[src/rtl/rc4_ksa_fsm.sv]
// RC4 key-scheduling engine driving a single-port synchronous S-box RAM.
// Optionally fills S[k]=k, then runs the KSA swap loop with a KEY_BYTES-byte key.
module rc4_ksa_fsm #(
  parameter int KEY_BYTES = 3,
  parameter int SBOX_AW   = 8,
  parameter int DO_INIT   = 1
) (
  input  logic                   clock,
  input  logic                   reset_n,
  input  logic                   start,
  input  logic [8*KEY_BYTES-1:0] secret_key,
  input  logic [SBOX_AW-1:0]     q,
  output logic [SBOX_AW-1:0]     address,
  output logic [SBOX_AW-1:0]     data,
  output logic                   wren,
  output logic                   busy,
  output logic                   finish,
  output logic [3:0]             dbg_state
);

  // Handshake: start is sampled only in IDLE/DONE; busy is high from the accept
  // edge until DONE; finish is high in DONE and drops on the next accept edge.
  typedef enum logic [3:0] {
    IDLE, FILL, RD_I, CAP_I, RD_J, CAP_J, WR_I, WR_J, DONE
  } state_t;

  localparam int                KI_W    = (KEY_BYTES > 1) ? $clog2(KEY_BYTES) : 1;
  localparam logic [SBOX_AW-1:0] LAST   = '1;
  localparam logic [SBOX_AW-1:0] ONE    = SBOX_AW'(1);
  localparam logic [KI_W-1:0]    KI_LAST = KI_W'(KEY_BYTES - 1);
  localparam logic [KI_W-1:0]    KI_ONE  = KI_W'(1);

  state_t                 state;
  logic [8*KEY_BYTES-1:0] key;
  logic [SBOX_AW-1:0]     i, j, si, sj;
  logic [KI_W-1:0]        kidx;
  logic [7:0]             key_arr [KEY_BYTES];
  logic [7:0]             key_byte;
  logic [SBOX_AW-1:0]     key_ext;
  logic [SBOX_AW-1:0]     j_next;

  // Byte 0 of the key is the most significant byte of secret_key.
  for (genvar k = 0; k < KEY_BYTES; k++) begin : g_key
    assign key_arr[k] = key[8*(KEY_BYTES-1-k) +: 8];
  end

  always_comb begin
    key_byte = key_arr[kidx];
    key_ext  = SBOX_AW'(key_byte);
    j_next   = j + q + key_ext;
  end

  assign dbg_state = state;

  always_ff @(posedge clock or negedge reset_n) begin
    if (!reset_n) begin
      state   <= IDLE;
      key     <= '0;
      i       <= '0;
      j       <= '0;
      si      <= '0;
      sj      <= '0;
      kidx    <= '0;
      address <= '0;
      data    <= '0;
      wren    <= 1'b0;
      busy    <= 1'b0;
      finish  <= 1'b0;
    end else begin
      case (state)
        IDLE, DONE: begin
          if (start) begin
            key     <= secret_key;
            i       <= '0;
            j       <= '0;
            kidx    <= '0;
            busy    <= 1'b1;
            finish  <= 1'b0;
            address <= '0;
            data    <= '0;
            if (DO_INIT != 0) begin
              state <= FILL;
              wren  <= 1'b1;
            end else begin
              state <= RD_I;
              wren  <= 1'b0;
            end
          end
        end
        FILL: begin
          if (i == LAST) begin
            i       <= '0;
            address <= '0;
            wren    <= 1'b0;
            state   <= RD_I;
          end else begin
            i       <= i + ONE;
            address <= i + ONE;
            data    <= i + ONE;
          end
        end
        RD_I: state <= CAP_I;
        CAP_I: begin
          // The new j is also the read address for S[j] in the next cycle.
          si      <= q;
          j       <= j_next;
          address <= j_next;
          kidx    <= (kidx == KI_LAST) ? '0 : kidx + KI_ONE;
          state   <= RD_J;
        end
        RD_J: state <= CAP_J;
        CAP_J: begin
          sj      <= q;
          address <= i;
          data    <= q;
          wren    <= 1'b1;
          state   <= WR_I;
        end
        WR_I: begin
          address <= j;
          data    <= si;
          state   <= WR_J;
        end
        WR_J: begin
          wren <= 1'b0;
          if (i == LAST) begin
            busy   <= 1'b0;
            finish <= 1'b1;
            state  <= DONE;
          end else begin
            i       <= i + ONE;
            address <= i + ONE;
            state   <= RD_I;
          end
        end
        default: state <= IDLE;
      endcase
    end
  end

  a_wren_states: assert property (@(posedge clock) disable iff (!reset_n)
    wren |-> (state == FILL || state == WR_I || state == WR_J));
  a_busy_finish: assert property (@(posedge clock) disable iff (!reset_n)
    !(busy && finish));

endmodule

[config.mk]
export PLATFORM = ihp-sg13g2
export DESIGN_NAME = rc4_ksa_fsm
export DESIGN_NICKNAME = d
export VERILOG_FILES = /design/src/rtl/rc4_ksa_fsm.sv
export SDC_FILE = /design/constraint.sdc
export NUM_CORES = 1
export LEC_CHECK = 0
export BUFFER_PORTS_ARGS = -buffer_cell sg13g2_buf_2
export CORE_MARGIN = 24
export CORE_UTILIZATION = 60
export CTS_CLUSTER_SIZE = 5
export DETAILED_ROUTE_END_ITERATION = 6
export GPL_ROUTABILITY_DRIVEN = 0
export HOLD_SLACK_MARGIN = 0.03
export PLACE_DENSITY = 0.83
export SETUP_SLACK_MARGIN = 0.2
export SYNTH_ARGS = -nofsm -noshare
export SYNTH_HDL_FRONTEND = slang
export SYNTH_SLANG_ARGS = --single-unit
[constraint.sdc]
create_clock -name clock -period 4.3 [get_ports clock]
set_input_delay 0 -clock clock [delete_from_list [all_inputs] [get_ports clock]]
set_output_delay 0 -clock clock [all_outputs]
set_load 0.02 [all_outputs]
# Yosys cells after proc, flatten, opt, wreduce, memory -nomap -nowiden
# Cells that the tools add are included.
# totals
register_bits	73
elab_cells	72
out_inout_bits	23
input_bits	35
# op_classes
n_bitwise	1
muxes	24
n_reduce_logical	16
eq_ne	15
add_sub_neg	4
order_cmp	1
# op_table
operator	n
case mux 8 bit (6 select lines)	1
two-way mux 8 bit	5
case mux 4 bit (8 select lines)	1
case mux 8 bit (4 select lines)	1
case mux 8 bit (3 select lines)	1
adder 8 bit	2
binary-select mux 8 bit (select 2 bit)	1
== test 4 x 3 -> 1 bit, second input constant	4
case mux 8 bit (2 select lines)	1
AND reduction 3 bit	5
two-way mux 4 bit	3
inequality test 2 bit, second input constant	5
adder 8 x 1 -> 8 bit, second input constant	1
== test 4 x 2 -> 1 bit, second input constant	2
== test 8 bit, second input constant	1
nonzero test 4 bit	2
AND reduction 2 bit	3
nonzero test 6 bit	1
== test 4 x 1 -> 1 bit, second input constant	1
== test 4 bit, second input constant	1
logical NOT 4 bit	1
two-way mux 1 bit	4
two-way mux 2 bit	2
case mux 1 bit (2 select lines)	2
9 further kinds	10

# Logic depth before layout (Yosys ltp)
# Gate-level depths: netlist (run 1).
# logic_depth
depth_word	6
mapped_depth	15

# Least setup slack after synthesis (run 1)
# No wires, ideal clock.
# synth_path
path_type	register to register
start	register kidx[1]
end	register address[6]
t_required_ns	4.173
setup_ns	0.127
period_less_slack_ns	2.162
path_slack_ns	2.138
path_stages_with_launch	14
arrival_ns	2.034
path_cell_list	dfrbpq_1 mux2_1 a221oi_1 nand3_1 nand3_1 nand4_1 buf_8 nor3_1 nor3_2 nand2_2 mux2_1 nor4_2 mux2_2 a22oi_1
# synth_between
elab_chain_cells	6
# synth_rtl
element	line_no	source
from (decl)	36	logic [KI_W-1:0] kidx;
from (signal assigned)	108	kidx <= (kidx == KI_LAST) ? '0 : kidx + KI_ONE;
NOT 2 -> 3 bit (not written as such)	48	key_byte = key_arr[kidx];
binary-select mux 8 bit (select 2 bit)	48	
two-way mux 8 bit (not written as such) (2 in a row)	48	
adder 8 bit	50	j_next = j + q + key_ext;
case mux 8 bit (6 select lines)	70	case (state)
to (signal assigned)	98	address <= i + ONE;
to (signal assigned)	107	address <= j_next;
to (signal assigned)	114	address <= i;
to (decl)	13	output logic [SBOX_AW-1:0] address,
# No other way between the ends. The select of a mux whose other input is x is not followed.
# A chain may end at the register's enable or synchronous reset.

# Final worst setup path (run 1)
# Ends and elaborated chain as after synthesis.

==> out/metrics.csv, run 1 <==
metric,value,unit
vias,3701,
n_antenna_cell,0,
drt_iter0_drc,251,
die_height,162,µm
antenna_found_initial,0,
min_period,2.57,ns
path_class,reg -> reg,
slew_viol_final,0,
wl,15000,µm
numCtsBuffers,17,
period_share,59.7,%
initial_core_util,62.3,%
tightest_slew,0.592,ns
post-route-util,73.7,%
worst_path_max_delay_cell,nand4_1,
hpwl,10900,µm
tapCellCount,0,
firstDrtPassIters,5,
cts_htree_levels,4,
syn2layout_area_growth,18.3,%
p_leak,274,nW
ant_nets,0,
skew,0.00425,ns
rsz0062_at_grt,false,
layoutNonFillerInstCount,576,
hp-class,in -> reg,
cts_resized,0,
clk_path_buf_depth,2,
cts_tree,built,
syn_area_per_cell,16.8,µm²
wl_per_cell,26.0,µm
layout-drive-gt1-share,14.4,%
drc_errors,0,
viasPerCell,6.43,
insertion_delay,0.33,ns
cts_setup_buffers,0,
place.port_buffers,57,
setup_viol,0,
arrival,2.77,ns
required,4.50,ns
netlist_area,0.00774,mm²
placedCellCount,518,
ir_drop,6.25,mV
grt_overflow,0,
synth.net_count,495,
final_common_cell,dfrbpq_1,
seq_area_frac_synth,46.2,%
crit_family,simple AND/OR/NAND/NOR gates,
finalPower,2.18,mW
critPathBufInv,1,
grt_max_degree,17,
ys_ff_latch,73,
clock.fmax,390,MHz
yosysWarnings,1,
grt_use_total,8.05,%
drv_fanout,1,
setup_tns,0,ns
clock-sinks,73,
clkTransAtPathRegs,0.03,ns
layout.nets,606,
hold_viol_final,0,
endpoint_kind,register,
path_cells,buf_1 > mux2_1 > a22oi_1 > nand3_1 > nand3_1 > nand4_1 > nor3_1 > nor3_2 > nand2_2 > mux2_1 > nor4_2 > mux2_2 > a22oi_1,
cp-start-kind,register,
grt_pass1_vias,3713,
cts-root-buf,buf_4,
die_area,0.0261,mm²
cp_max_fo,8,
die_w,162,µm
final_cell_mix,"dfrbpq_1, buf_2, mux2_1, nand2_1, o21ai_1",
grt_pass1_wl,24200,µm
powerDensity,238,mW/mm²
violations,max-fanout violations,
core_area,0.0124,mm²
top_level_ports,58,
run_status,"complete, but fails checks",
slew_headroom,76.4,%
maxCapViolCount,0,
synth_cell_types,33,
crit_path_max_incr_delay,0.28,ns
fill_cells,524,
syn_inst,460,
rows,29,
## report_power, final
| part | internal [mW] | total, mW | switching, mW |
|---|---|---|---|
| clock | 0.285 | 0.472 | 0.187 |
| sequential | 1.13 | 1.20 | 0.0697 |
| combinational | 0.247 | 0.513 | 0.266 |
## per-layer routing
metal	track usage [%]	part of all wire, %	wire length (µm)
Metal2	20.7	53	7950
Metal3	12.3	43	6470
Metal4	0.0865	3.8	564
Metal5	0	0.033	5
## sequential cells by signal, indices dropped and copies added (netlist names)
signal and cells:
dbg_state 4, finish 1, address 8, kidx 2, si 8, busy 1
key 24, j 8, data 8, wren 1, i 8
## metrics by stage
stage	hold slack, ns	cell area [µm²]	setup slack, ns
CTS	0.201	9150	1.78
global route	0.186	9150	1.55
finish	0.223	9150	1.73
floorplan	0.0970	7740	2.14
global placement	0.188	8160	1.90
detailed placement	0.190	8160	1.82
## synthesized netlist by cell type (all sizes together)
master | number | share of area (%)
nand3b | 1 | 0.16
a21o | 8 | 1.3
a21oi | 32 | 3.9
xnor2 | 27 | 5.1
buf | 33 | 4.3
nand2 | 43 | 4.1
xor2 | 5 | 0.94
a221oi | 7 | 1.3
a22oi | 23 | 3.2
o21ai | 40 | 4.7
nand2b | 9 | 1.1
nand4 | 9 | 1.3
or2 | 9 | 1.1
nor2 | 28 | 2.6
nand3 | 8 | 0.94
nor4 | 3 | 0.70
or3 | 2 | 0.33
and2 | 8 | 0.94
nor3 | 14 | 1.8
inv | 20 | 1.4
dfrbpq | 73 | 46
nor2b | 8 | 0.99
and3 | 2 | 0.33
mux2 | 48 | 11
## final cells by class
class / instances / area, µm² / share of cell area [%]
inverters: 20 / 109 / 1.19
multi-input cells: 334 / 3720 / 40.6
clock buffers: 17 / 392 / 4.28
flip-flops and latches: 73 / 3580 / 39.1
repair buffers: 125 / 1320 / 14.4
clock inverters: 7 / 38.1 / 0.416
## timing repair
| item | 4_1_cts | 5_1_grt |
|---|---|---|
| endpoints found under the setup margin | 0 | 0 |
| hold endpoints to repair | 45 | 0 |
| hold buffers | 34 | 0 |
## final timing paths
| kind | slack (ns) | cells after the start | endpoint | from |
|---|---|---|---|---|
| max | 1.73 | 13 | address[6] | kidx[1] |
| max in group asynchronous | 3.27 | 5 | key[7] | reset_n |
| min in group asynchronous | 0.27 | 2 | key[13] | reset_n |
| max reg2reg | 1.73 | 13 | address[6] | kidx[1] |
| min reg2reg | 0.29 | 2 | finish | finish |
| min | 0.22 | 3 | key[2] | secret_key[2] |
## cell families after synthesis
group                     synth area share, %
muxes                                    11.3
xor gates and xnor gates                 6.00
AOI/OAI and AO/OA                        14.4
DFF                                      46.2
and+or+nand+nor                          16.3
buffers and inverters                    5.75
## worst min-delay path: stages
cell and delay, ns:
dlygate4sd3_1 0.34, buf_2 0.07, mux2_1 0.08
Power figures use the tool's default switching activity.
==> run 2: changes to the inputs <==
CORE_UTILIZATION = 59   (was 60)
PLACE_DENSITY = 0.82   (was 0.83)
clock period = 2.59 ns   (was 4.3 ns; I/O delays follow)
==> run 2 against run 1 <==
The flow still finishes with violations (max-fanout violations). Clock power rose by 66%. Register-to-register slack got worse by 1.5 ns. Core utilization rose by 0.61 points. Clock skew barely moved. Largest cell class unchanged. Largest power group unchanged.
==> out/metrics.csv, run 2 (synthesized netlist as in run 1, its figures left out) <==
metric,value,unit
setup_ws,0.256,ns
viasPerCell,6.38,
firstDrtPassIters,4,
layout-drive-gt1-share,15.5,%
r2r_cells,17,
slew_viol_final,0,
clock.fmax,429,MHz
tapCellCount,0,
syn2layout_area_growth,20.3,%
core_area,0.0125,mm²
p_leak,275,nW
r2r-end,address[6],
grt_overflow,0,
r2r_slack,0.26,ns
wl,15300,µm
cts_tree,built,
final_common_cell,dfrbpq_1,
grt_pass1_vias,3767,
layout.nets,624,
period_share,90.1,%
setup.worst_path.start,kidx[1],
hpwl,11000,µm
powerDensity,393,mW/mm²
grt_use_total,8.18,%
grt_max_degree,17,
finalPower,3.65,mW
vias,3790,
largest_reg_flops,24,
cp_max_fo,8,
clock-sinks,73,
reg2reg_from,kidx[1],
n_antenna_cell,0,
required,2.80,ns
place.port_buffers,57,
crit_path_end,address[6],
drv_fanout,1,
setup_viol,0,
insertion_delay,0.34,ns
regMostFlops,key,
hold_viol_final,0,
whs,0.214,ns
drt_iter0_drc,256,
hp-class,in -> reg,
arrival,2.55,ns
antenna_found_initial,0,
clk_path_buf_depth,2,
pre_cts_ws,0.0949,ns
drc_errors,0,
cp-start-kind,register,
whs_path_depth,3,
skew,0.00428,ns
path_class,reg -> reg,
slew_headroom,78.1,%
min_period,2.33,ns
top_level_ports,58,
die_area,0.0264,mm²
ir_drop,7.91,mV
clkTransAtPathRegs,0.03,ns
numCtsBuffers,17,
die_w,163,µm
cts_htree_levels,4,
tightest_slew,0.548,ns
rsz0062_at_grt,true,
run_status,"complete, but fails checks",
endpoint_kind,register,
ant_nets,0,
rows,29,
wl_per_cell,25.7,µm
die_height,163,µm
cts-root-buf,buf_4,
grt_pass1_wl,24500,µm
setup_tns,0,ns
maxCapViolCount,0,
violations,max-fanout violations,
initial_core_util,61.8,%
final_cell_mix,"dfrbpq_1, buf_2, mux2_1, buf_1, nand2_1",
==> run 2: cell count changes in the layout (fill, tap and decap cells not counted), sizes merged <==
cell / change
buf: +18
==> run 2: how the worst min path moves through the flow <==
stage / start / to / slack [ns]
after floorplan: reset_n / address[0] / 0.1
after detailed placement: secret_key[12] / key[12] / 0.19
after CTS: secret_key[10] / key[10] / 0.19
after global routing: secret_key[18] / key[18] / 0.18
final: secret_key[6] / key[6] / 0.21
after global placement: secret_key[8] / key[8] / 0.19
==> run 2: area by class of cell <==
class / count / area [µm²]
multi-input cells: 334 / 3720
repair buffers: 143 / 1470
inverters: 20 / 109
flip-flops and latches: 73 / 3580
clock inverters: 7 / 38.1
fillers: 518 / 3220
clock buffers: 17 / 392
==> run 2: timing repair <==
action | 4_1_cts | 5_1_grt
setup buffers | 4 | 10
setup endpoints to repair | 4 | 14
pin swaps | 2 | 4
endpoints found under the hold margin | 47 | 0
resized for setup | 0 | 4
hold buffers | 34 | 0
==> run 2: worst max-delay path: stages (launching register included) <==
cell and delay, ns:
dfrbpq_2 0.23, mux2_1 0.21, a221oi_1 0.18, buf_2 0.13, nand3_1 0.07, buf_2 0.11
nand3_1 0.05, nand4_1 0.12, buf_4 0.11, nor3_2 0.10, nor4_2 0.09, buf_1 0.09
buf_1 0.08, nand4_1 0.05, nand4_1 0.14, nor4_2 0.16, mux2_2 0.21, a22oi_1 0.07
==> run 2: routing by layer <==
layer | vias to the layer above | wire [µm] | global-route usage, %
Metal3 | 136 | 6420 | 12.3
Metal4 | 2 | 722 | 0.0515
Metal2 | 1728 | 8120 | 21.3
Metal1 | 1924 | - | -
Metal5 | - | 9 | 0
==> run 2: where the power goes <==
part	internal [mW]	switching (mW)	total (mW)
Sequential	1.87	0.118	1.99
Clock	0.473	0.309	0.782
Combinational	0.437	0.445	0.882
==> run 2: metrics by stage <==
| stage | utilization (%) | cells | instance area, µm² |
|---|---|---|---|
| after global routing | 74.3 | 594 | 9300 |
| after global placement | 65.4 | 522 | 8200 |
| after detailed placement | 65.4 | 522 | 8200 |
| final | 74.3 | 594 | 9300 |
| after floorplan | - | 460 | 7740 |
| after CTS | 73.6 | 584 | 9220 |
==> run 3: changes to the inputs <==
CORE_UTILIZATION = 53   (was 59)
CTS_CLUSTER_DIAMETER = 120   (was not set)
PLACE_DENSITY = 0.77   (was 0.82)
clock period = 2.1 ns   (was 2.59 ns; I/O delays follow)
==> run 3 against run 2 <==
The flow finishes with violations (max-fanout violations, negative setup slack). Sequential power is 24% higher. Flip-flop and latch count did not move. First-iteration DRC count grew 0.78%. Fmax is 4.1% higher. Clock power is 25% higher. Worst setup slack worse by 0.40 ns. Combinational power up 35%. Critical path depth up 7. Clock-buffer cell count did not move. Register-to-register slack lost 0.40 ns. Worst hold slack worse by 0.0021 ns. Die area increased by 7.9%.
==> out/metrics.csv, run 3 (synthesized netlist as in run 1, its figures left out) <==
metric,value,unit
p_leak,353,nW
final_cell_mix,"buf_1, dfrbpq_1, buf_2, mux2_1, nand2_1",
period_share,107,%
wl_metal3,7020,µm
setup_viol,6,
hold_viol_final,0,
wl,17100,µm
cts-root-buf,buf_4,
ant_nets,0,
layout.nets,669,
run_status,"complete, but fails checks",
top_level_ports,58,
die_height,169,µm
wl_per_cell,26.8,µm
rows,31,
n_antenna_cell,0,
whs,0.212,ns
firstDrtPassIters,4,
final_area,0.00973,mm²
grt_pass1_vias,3957,
largest_reg_flops,24,
holdCritStartpoint,secret_key[16],
placedCellCount,540,
syn2layout_area_growth,25.8,%
wl_metal2,9130,µm
hp-class,in -> reg,
grt_overflow,0,
cp-start-kind,register,
reg2reg_from,kidx[1],
setup_tns,-0.637,ns
drv_fanout,1,
min_period,2.24,ns
clock.fmax,446,MHz
rsz0062_at_grt,true,
pre_cts_ws,-0.0507,ns
grt_max_degree,17,
place.port_buffers,57,
endpoint_kind,register,
final_common_cell,buf_1,
core_area,0.0141,mm²
cp_max_fo,4,
ir_drop,9.56,mV
clk_path_buf_depth,2,
layout-drive-gt1-share,17.1,%
regMostFlops,key,
hpwl,12000,µm
tightest_slew,0.443,ns
slew_viol_final,0,
required,2.31,ns
setup_ws,-0.142,ns
layoutNonFillerInstCount,639,
r2r-end,address[1],
cts_htree_levels,4,
insertion_delay,0.34,ns
drt_iter0_drc,258,
clock-sinks,73,
slew_headroom,82.3,%
post_dp_cell_area,0.00838,mm²
setup.worst_path.start,kidx[1],
vias,3961,
die_area,0.0285,mm²
maxCapViolCount,0,
min_to,key[16],
viasPerCell,6.20,
r2r_cells,24,
cts_tree,built,
clkTransAtPathRegs,0.03,ns
powerDensity,475,mW/mm²
drc_errors,0,
numCtsBuffers,17,
antenna_found_initial,0,
arrival,2.45,ns
grt_use_total,8.14,%
violations,"max-fanout violations, negative setup slack",
grt_pass1_wl,26500,µm
initial_core_util,54.8,%
path_class,reg -> reg,
tapCellCount,0,
whs_path_depth,3,
die_w,169,µm
r2r_slack,-0.14,ns
skew,0.00604,ns
wl_metal4,914,µm
[run 3: critical path, cell delays in order (launching register included)]
cell and delay [ns]:
dfrbpq_2 0.20, mux2_1 0.18, a221oi_1 0.16, buf_2 0.12, buf_1 0.07, buf_1 0.06
buf_1 0.06, buf_1 0.07, buf_2 0.08, buf_2 0.07, buf_1 0.06, buf_1 0.07
buf_1 0.07, buf_1 0.06, buf_1 0.06, buf_1 0.06, buf_1 0.06, buf_1 0.06
buf_2 0.07, buf_2 0.07, buf_2 0.07, nand2_2 0.05, xnor2_1 0.12, nand2_1 0.06
nand4_1 0.08
[run 3: metal layers]
metal	vias to the layer above	track usage (%)	part of all wire, %
Metal5	-	0	0.14
Metal4	2	0.378	5.3
Metal3	135	12.1	41
Metal2	1811	21.1	53
Metal1	2013	-	-
[run 3: layout make-up]
type	count	area, µm²
timing repair buffer	188	1850
sequential	73	3580
multi-input combinational	334	3760
clock inverter	7	38.1
fill	620	4390
clock buffer	17	392
inverter	20	109
[run 3: worst max-delay path by stage]
stage,end,cells after the start
finish,address[1],24
detailed placement,j[7],14
CTS,address[6],14
global placement,address[6],13
floorplan,address[6],13
global route,address[6],15
[run 3: power breakdown]
part	switching, mW	internal [mW]
registers	0.153	2.31
clock network	0.391	0.584
logic	0.609	0.582
[run 3: what timing repair did]
action                                  CTS  global route
pin swaps                                18            11
setup buffers                            31            10
gates resized for setup                   4            11
hold endpoints to repair                 43             0
endpoints found under the setup margin    8            18
hold buffers                             34             0
[run 3: per-stage QoR]
| step | power, mW | utilization, % |
|---|---|---|
| floorplan | 3.20 | - |
| global placement | 3.48 | 59.4 |
| detailed placement | 3.52 | 59.4 |
| CTS | 4.57 | 68.1 |
| global route | 4.83 | 68.9 |
| finish | 4.63 | 68.9 |
